`config.mk`:
```
export PLATFORM = ihp-sg13g2
export DESIGN_NAME = regfile_sb_flat
export DESIGN_NICKNAME = d
export VERILOG_FILES = /design/src/rtl/regfile_sb_pkg.sv /design/src/rtl/regfile_sb_if.sv /design/src/rtl/regfile_sb_rdport.sv /design/src/rtl/regfile_sb.sv /design/src/flat_wrapper.sv
export SDC_FILE = /design/constraint.sdc
export NUM_CORES = 2
export LEC_CHECK = 0
export BUFFER_PORTS_ARGS = -buffer_cell sg13g2_buf_2
export CORE_MARGIN = 25
export CORE_UTILIZATION = 45
export DETAILED_ROUTE_END_ITERATION = 10
export PLACE_DENSITY = 0.62
export SLEW_MARGIN = 20
export SYNTH_ARGS = -nofsm -noshare
export SYNTH_HDL_FRONTEND = slang
export SYNTH_SLANG_ARGS = --single-unit
export TNS_END_PERCENT = 50
```
`constraint.sdc`:
```
create_clock -name clk -period 1.1 [get_ports clk]
set_input_delay 0.055 -clock clk [delete_from_list [all_inputs] [get_ports clk]]
set_output_delay 0.055 -clock clk [all_outputs]
set_load 0.005 [all_outputs]
```
`src/rtl/regfile_sb_pkg.sv`:
```
`default_nettype none
// +----------------------------------------------------------------------+
// | Module : regfile_sb_pkg                                              |
// | Brief  : Shared CPU constants for the register file / scoreboard     |
// |          (default data width, address width, hard-wired zero reg).   |
// | Rev    : 1.0  initial release                                        |
// +----------------------------------------------------------------------+
package regfile_sb_pkg;

  // Architectural defaults, also used by the single-cycle datapath
  localparam int c_DATA_W   = 32;
  localparam int c_ADDR_W   = 5;
  localparam int c_ZERO_REG = 1;

  // Number of architectural registers addressable with a given width
  function automatic int nregs(input int addr_w);
    return 1 << addr_w;
  endfunction

endpackage : regfile_sb_pkg
`default_nettype wire

```
`src/rtl/regfile_sb_if.sv`:
```
`default_nettype none
// +----------------------------------------------------------------------+
// | Module : regfile_sb_if                                               |
// | Brief  : Bus bundle for the register file: two read ports with busy  |
// |          flags, one writeback port and one issue (reserve) port.     |
// | Rev    : 1.0  initial release                                        |
// +----------------------------------------------------------------------+
interface regfile_sb_if
  import regfile_sb_pkg::*;
#(
  parameter int DATA_W = c_DATA_W,
  parameter int ADDR_W = c_ADDR_W
) ();

  logic [ADDR_W-1:0] rs;
  logic [ADDR_W-1:0] rt;
  logic [DATA_W-1:0] rs_data;
  logic [DATA_W-1:0] rt_data;
  logic              rs_busy;
  logic              rt_busy;
  logic              write;
  logic [ADDR_W-1:0] rd;
  logic [DATA_W-1:0] input_data;
  logic              issue;
  logic [ADDR_W-1:0] issue_rd;

  // Pipeline side: supplies addresses / writeback / issue, consumes reads
  modport master (
    output rs, rt, write, rd, input_data, issue, issue_rd,
    input  rs_data, rt_data, rs_busy, rt_busy
  );

  // Register file side
  modport slave (
    input  rs, rt, write, rd, input_data, issue, issue_rd,
    output rs_data, rt_data, rs_busy, rt_busy
  );

endinterface : regfile_sb_if
`default_nettype wire

```
`src/rtl/regfile_sb_rdport.sv`:
```
`default_nettype none
// +----------------------------------------------------------------------+
// | Module : regfile_rdport                                              |
// | Brief  : One combinational read port: selects a register and its     |
// |          busy bit, with write-through bypass and zero-reg handling.  |
// | Rev    : 1.0  initial release                                        |
// +----------------------------------------------------------------------+
module regfile_rdport
  import regfile_sb_pkg::*;
#(
  parameter int DATA_W   = c_DATA_W,
  parameter int ADDR_W   = c_ADDR_W,
  parameter int ZERO_REG = c_ZERO_REG
) (
  input  wire logic                                i_rst_n,
  input  wire logic [ADDR_W-1:0]                   i_addr,
  input  wire logic [(2**ADDR_W)-1:0][DATA_W-1:0]  i_regs,
  input  wire logic [(2**ADDR_W)-1:0]              i_busy,
  input  wire logic                                i_wr_en,
  input  wire logic [ADDR_W-1:0]                   i_wr_addr,
  input  wire logic [DATA_W-1:0]                   i_wr_data,
  output logic      [DATA_W-1:0]                   o_data,
  output logic                                     o_busy
);

  logic w_zero_hit;
  logic w_bypass_hit;

  // i_wr_en is already qualified against the zero register by the parent
  assign w_zero_hit   = (ZERO_REG != 0) && (i_addr == '0);
  assign w_bypass_hit = i_wr_en && (i_wr_addr == i_addr);

  // Priority: reset blanks everything, then the zero register, then the
  // in-flight writeback (which also retires the pending producer), then
  // stored state.
  always_comb begin
    o_data = '0;
    o_busy = 1'b0;
    if (!i_rst_n || w_zero_hit) begin
      o_data = '0;
      o_busy = 1'b0;
    end else if (w_bypass_hit) begin
      o_data = i_wr_data;
      o_busy = 1'b0;
    end else begin
      o_data = i_regs[i_addr];
      o_busy = i_busy[i_addr];
    end
  end

endmodule : regfile_rdport
`default_nettype wire

```
`src/rtl/regfile_sb.sv`:
```
`default_nettype none
// +----------------------------------------------------------------------+
// | Module : regfile_sb                                                  |
// | Brief  : 2-read / 1-write register file with a per-register busy     |
// |          scoreboard, write-through bypass and optional zero register.|
// | Rev    : 1.0  initial release                                        |
// +----------------------------------------------------------------------+
module regfile_sb
  import regfile_sb_pkg::*;
#(
  parameter int DATA_W   = c_DATA_W,
  parameter int ADDR_W   = c_ADDR_W,
  parameter int ZERO_REG = c_ZERO_REG
) (
  input wire logic     clk,
  input wire logic     rst,    // asynchronous, active-low
  regfile_sb_if.slave  bus
);

  localparam int c_NREGS = 2**ADDR_W;

  logic [c_NREGS-1:0][DATA_W-1:0] r_regs;
  logic [c_NREGS-1:0]             r_busy;

  logic              w_wr_en;
  logic              w_iss_en;
  logic [DATA_W-1:0] w_rs_data;
  logic [DATA_W-1:0] w_rt_data;
  logic              w_rs_busy;
  logic              w_rt_busy;

  // Writes and issues aimed at a hard-wired zero register are dropped here,
  // so neither storage nor bypass ever sees them.
  assign w_wr_en  = bus.write && !((ZERO_REG != 0) && (bus.rd == '0));
  assign w_iss_en = bus.issue && !((ZERO_REG != 0) && (bus.issue_rd == '0));

  // Storage and scoreboard update; an issue beats a writeback to the same
  // register because the newly issued producer has not produced yet.
  always_ff @(posedge clk or negedge rst) begin
    if (!rst) begin
      r_regs <= '0;
      r_busy <= '0;
    end else begin
      for (int i = 0; i < c_NREGS; i++) begin
        if (w_wr_en && (bus.rd == ADDR_W'(i))) begin
          r_regs[i] <= bus.input_data;
        end
        if (w_iss_en && (bus.issue_rd == ADDR_W'(i))) begin
          r_busy[i] <= 1'b1;
        end else if (w_wr_en && (bus.rd == ADDR_W'(i))) begin
          r_busy[i] <= 1'b0;
        end
      end
    end
  end

  regfile_rdport #(
    .DATA_W   (DATA_W),
    .ADDR_W   (ADDR_W),
    .ZERO_REG (ZERO_REG)
  ) u_rdport_rs (
    .i_rst_n   (rst),
    .i_addr    (bus.rs),
    .i_regs    (r_regs),
    .i_busy    (r_busy),
    .i_wr_en   (w_wr_en),
    .i_wr_addr (bus.rd),
    .i_wr_data (bus.input_data),
    .o_data    (w_rs_data),
    .o_busy    (w_rs_busy)
  );

  regfile_rdport #(
    .DATA_W   (DATA_W),
    .ADDR_W   (ADDR_W),
    .ZERO_REG (ZERO_REG)
  ) u_rdport_rt (
    .i_rst_n   (rst),
    .i_addr    (bus.rt),
    .i_regs    (r_regs),
    .i_busy    (r_busy),
    .i_wr_en   (w_wr_en),
    .i_wr_addr (bus.rd),
    .i_wr_data (bus.input_data),
    .o_data    (w_rt_data),
    .o_busy    (w_rt_busy)
  );

  assign bus.rs_data = w_rs_data;
  assign bus.rt_data = w_rt_data;
  assign bus.rs_busy = w_rs_busy;
  assign bus.rt_busy = w_rt_busy;

endmodule : regfile_sb
`default_nettype wire

```
`src/flat_wrapper.sv`:
```
// flat-port wrapper written by rule: the top's interface ports become plain ports
module regfile_sb_flat import regfile_sb_pkg::*;
#(
  parameter int DATA_W   = c_DATA_W,
  parameter int ADDR_W   = c_ADDR_W,
  parameter int ZERO_REG = c_ZERO_REG
)
  (clk, rst, bus_rs, bus_rt, bus_write, bus_rd, bus_input_data, bus_issue, bus_issue_rd, bus_rs_data, bus_rt_data, bus_rs_busy, bus_rt_busy);
  regfile_sb_if #(.DATA_W(DATA_W), .ADDR_W(ADDR_W)) bus_i ();
  input wire logic clk;
  input wire logic rst;
  input wire logic [$bits(bus_i.rs)-1:0] bus_rs;
  input wire logic [$bits(bus_i.rt)-1:0] bus_rt;
  input wire logic [$bits(bus_i.write)-1:0] bus_write;
  input wire logic [$bits(bus_i.rd)-1:0] bus_rd;
  input wire logic [$bits(bus_i.input_data)-1:0] bus_input_data;
  input wire logic [$bits(bus_i.issue)-1:0] bus_issue;
  input wire logic [$bits(bus_i.issue_rd)-1:0] bus_issue_rd;
  output wire logic [$bits(bus_i.rs_data)-1:0] bus_rs_data;
  output wire logic [$bits(bus_i.rt_data)-1:0] bus_rt_data;
  output wire logic [$bits(bus_i.rs_busy)-1:0] bus_rs_busy;
  output wire logic [$bits(bus_i.rt_busy)-1:0] bus_rt_busy;
  assign bus_i.rs = bus_rs;
  assign bus_i.rt = bus_rt;
  assign bus_i.write = bus_write;
  assign bus_i.rd = bus_rd;
  assign bus_i.input_data = bus_input_data;
  assign bus_i.issue = bus_issue;
  assign bus_i.issue_rd = bus_issue_rd;
  assign bus_rs_data = bus_i.rs_data;
  assign bus_rt_data = bus_i.rt_data;
  assign bus_rs_busy = bus_i.rs_busy;
  assign bus_rt_busy = bus_i.rt_busy;
  regfile_sb #(.DATA_W(DATA_W), .ADDR_W(ADDR_W), .ZERO_REG(ZERO_REG)) u_core (.clk(clk), .rst(rst), .bus(bus_i));
endmodule
```
==> results.txt <==
sequential share of the synthesized area -> 0.489
kind of critical path -> in -> out
total power -> 0.116 W
crit path to -> bus_rt_data[27]
worst skew pair latency -> 0.41 ns
Die Wd -> 527 microns
PD cells -> 904 mW/mm^2
Setup crit end kind -> output pin
Post-Syn Area -> 0.103 sq mm
endpoints failing hold -> 0
final setup vio count -> 136
Clock Sinks -> 1023
initial antenna violation count -> 0
slew of the pin with the lowest slew margin -> 0.400 ns
drt first-iter violations -> 3100
Synth top area share -> 0.489
WL/cell -> 51.6 microns
Die Ht -> 527 microns
n_taps -> 0
ratio of cells with drive above 1 in the final layout -> 0.228
area leader, netlist -> dfrbpq_1
Placed Area -> 0.118 sq mm
Switching Share -> 0.192
Mapped Cells -> 4151
r2r setup slk -> 0.47 ns
Final HPWL DP -> 223 mm
I/O pins -> 122
Achievable Freq -> 579 MHz
fillers -> 10833
Switch Pwr -> 0.0223 W
Critical Path Start -> bus_rt[2]
CTS clk-pin slew, worst paths -> 0.02 ns
design area -> 0.129 sq mm
via count of the first global-routing pass -> 43962
area of the core -> 0.225 sq mm
htree depth -> 5
top cells by area, synth -> dfrbpq_1 (49%), mux2_1 (20%), mux4_1 (16%)
clock skew -> 0 ns
CTS Buffer Depth -> 4
worst reg2reg path depth -> 4
TritonCTS clock tree -> built
crit path time final -> 1.73 ns
input/output buffers -> 121
ANT cells -> 0
synthesis-stage register bit count -> 1023
sequential power share -> 0.544
via count -> 42036
Mean Syn Cell Area -> 24.7 sq um
DRC -> 0
crit-path max FO -> 6
R2R Path Start -> u_core.r_regs[989]$_DFFE_PN0P_
unrepaired setup endpoints after global routing -> true
Synthesis Warnings -> 1
status -> finished, violations left
Gate power share -> 0.150
most common cell after layout, fill and taps aside -> mux2_1
Final nets -> 5651
grt ovf -> 0
failing checks -> fanout limit, setup timing
worst hold path class -> in -> reg
Setup TNS Final -> -29.25 ns
pin count of the biggest net entering global routing -> 17
Area Growth Syn to Fin -> 25.5%
first-pass GRT wire length -> 401 mm
global-route usage over all layers -> 0.130
VDD IR max -> 0.0178 V
Cell Rows -> 125
max-fanout violation count -> 1
reg2reg end -> u_core.r_regs[989]$_DFFE_PN0P_
static leakage -> 7270 nW
CP Launch Type -> primary input
Int Pwr -> 0.0941 W
drt total wl -> 288 mm
max_cap viols -> 0
Pins Over Slew Limit -> 0
Mapped Nets -> 4207
routed vias/inst -> 7.51
Unique masters post-synth -> 34
worst slack at placement -> -0.852 ns
multi-input combinational cell area -> 0.0474 sq mm
Initial Utilization -> 0.455
CP Data Arrival Time -> 1.67 ns
placer congestion estimate -> 0.511
Clock power frac -> 0.305
post-route setup slack -> -0.628 ns
CP required -> 1.04 ns
register area -> 0.0503 sq mm
DRT antenna net count -> 0
die area -> 0.278 sq mm
CTS root buffer -> buf_16
most frequent cells in the layout -> mux2_1 (1104), dfrbpq_1 (924), buf_1 (861), mux4_1 (440), buf_2 (390)
hold wc startpoint -> bus_rd[1]
Max transition margin -> 0.841
TritonCTS Buffers -> 177
Final period util -> 1.57
DR pass1 iterations -> 5
kinds of logic (layout without fill, tap and decap cells):
logic type	after synthesis	in the layout	synth area share
multiplexers	1544	1544	0.359
flip-flops	1023	1023	0.489
buffers and inverters	550	1993	0.0547
AND/OR/NAND/NOR	548	548	0.0467
AO/OA/AOI/OAI	477	477	0.0500
XOR/XNOR	9	9	0.00127
timing repair:
item	4_1_cts	5_1_grt
hold endpoints to repair	640	0
pin swaps	102	67
gates resized for setup	197	105
hold buffers	43	0
setup buffers	36	22
setup endpoints to repair	82	81
synthesized netlist by cell type:
cell type,instances
and3_1,3
mux4_1,440
and2_1,32
and2_2,1
buf_1,196
o21ai_1,205
nor4_2,2
nand4_1,18
nor2_1,92
a22oi_1,110
buf_2,188
buf_4,126
mux2_1,1104
nand2_1,96
inv_2,5
or3_1,3
nor3_2,2
buf_8,19
dfrbpq_1,1023
inv_1,14
nor3_1,47
or2_1,15
nor4_1,21
xnor2_1,1
buf_16,2
xor2_1,8
or4_1,3
a21oi_1,48
nand3_1,16
nor2b_1,66
a21o_1,11
a221oi_1,103
nor2b_2,1
nand2b_1,130
routing by layer:
metal	vias up	track usage	routed length, microns
Metal5	-	0.000314	455
Metal4	36	0.00717	11500
Metal3	1310	0.225	137000
Metal2	20796	0.292	139000
Metal1	19894	-	-
registers in the layout (all words and copies together), names as in the netlist:
register / flops
u_core.r_busy: 31
u_core.r_regs: 992
stage by stage:
stage               hold WS (ns)  cells  utilization
floorplan                  0.152   4151            -
global placement           0.265   5318        0.525
detailed placement         0.281   5322        0.525
CTS                       0.0788   5572        0.569
global route              0.0968   5594        0.572
finish                     0.163   5594        0.572
worst min-delay path by stage:
stage / endpoint / slack, ns / depth (start not counted)
2_1_floorplan: u_core.r_busy[10]$_DFFE_PN0P_ / 0.15 / 0
3_3_place_gp: u_core.r_busy[12]$_DFFE_PN0P_ / 0.27 / 3
3_5_place_dp: u_core.r_busy[12]$_DFFE_PN0P_ / 0.28 / 3
4_1_cts: u_core.r_regs[911]$_DFFE_PN0P_ / 0.08 / 5
5_1_grt: u_core.r_regs[663]$_DFFE_PN0P_ / 0.1 / 5
6_report: u_core.r_regs[663]$_DFFE_PN0P_ / 0.16 / 5
power by group through the flow:
| stage | combinational [W] | clock, W | sequential (W) |
|---|---|---|---|
| floorplan | 0.0109 | 0 | 0.0624 |
| global placement | 0.0164 | 0 | 0.0632 |
| detailed placement | 0.0166 | 0 | 0.0634 |
| CTS | 0.0171 | 0.0353 | 0.0631 |
| global route | 0.0186 | 0.0368 | 0.0638 |
| finish | 0.0175 | 0.0356 | 0.0633 |
layout make-up:
cell class,count,area share
Multi-Input combinational cell,2578,0.368
Clock buffer,177,0.0624
Timing Repair Buffer,1796,0.178
Sequential cell,1023,0.391
Clock inverter,1,0.0000423
Inverter,19,0.000916
critical path: stages:
cell and delay [ns]:
buf_2 0.12, buf_8 0.14, buf_8 0.09, buf_1 0.13, buf_1 0.18, o21ai_1 0.09, a221oi_1 0.19, o21ai_1 0.09
a21o_1 0.14, o21ai_1 0.20, buf_2 0.16, buf_8 0.08
No activity file was read; power rests on OpenSTA's default activity.
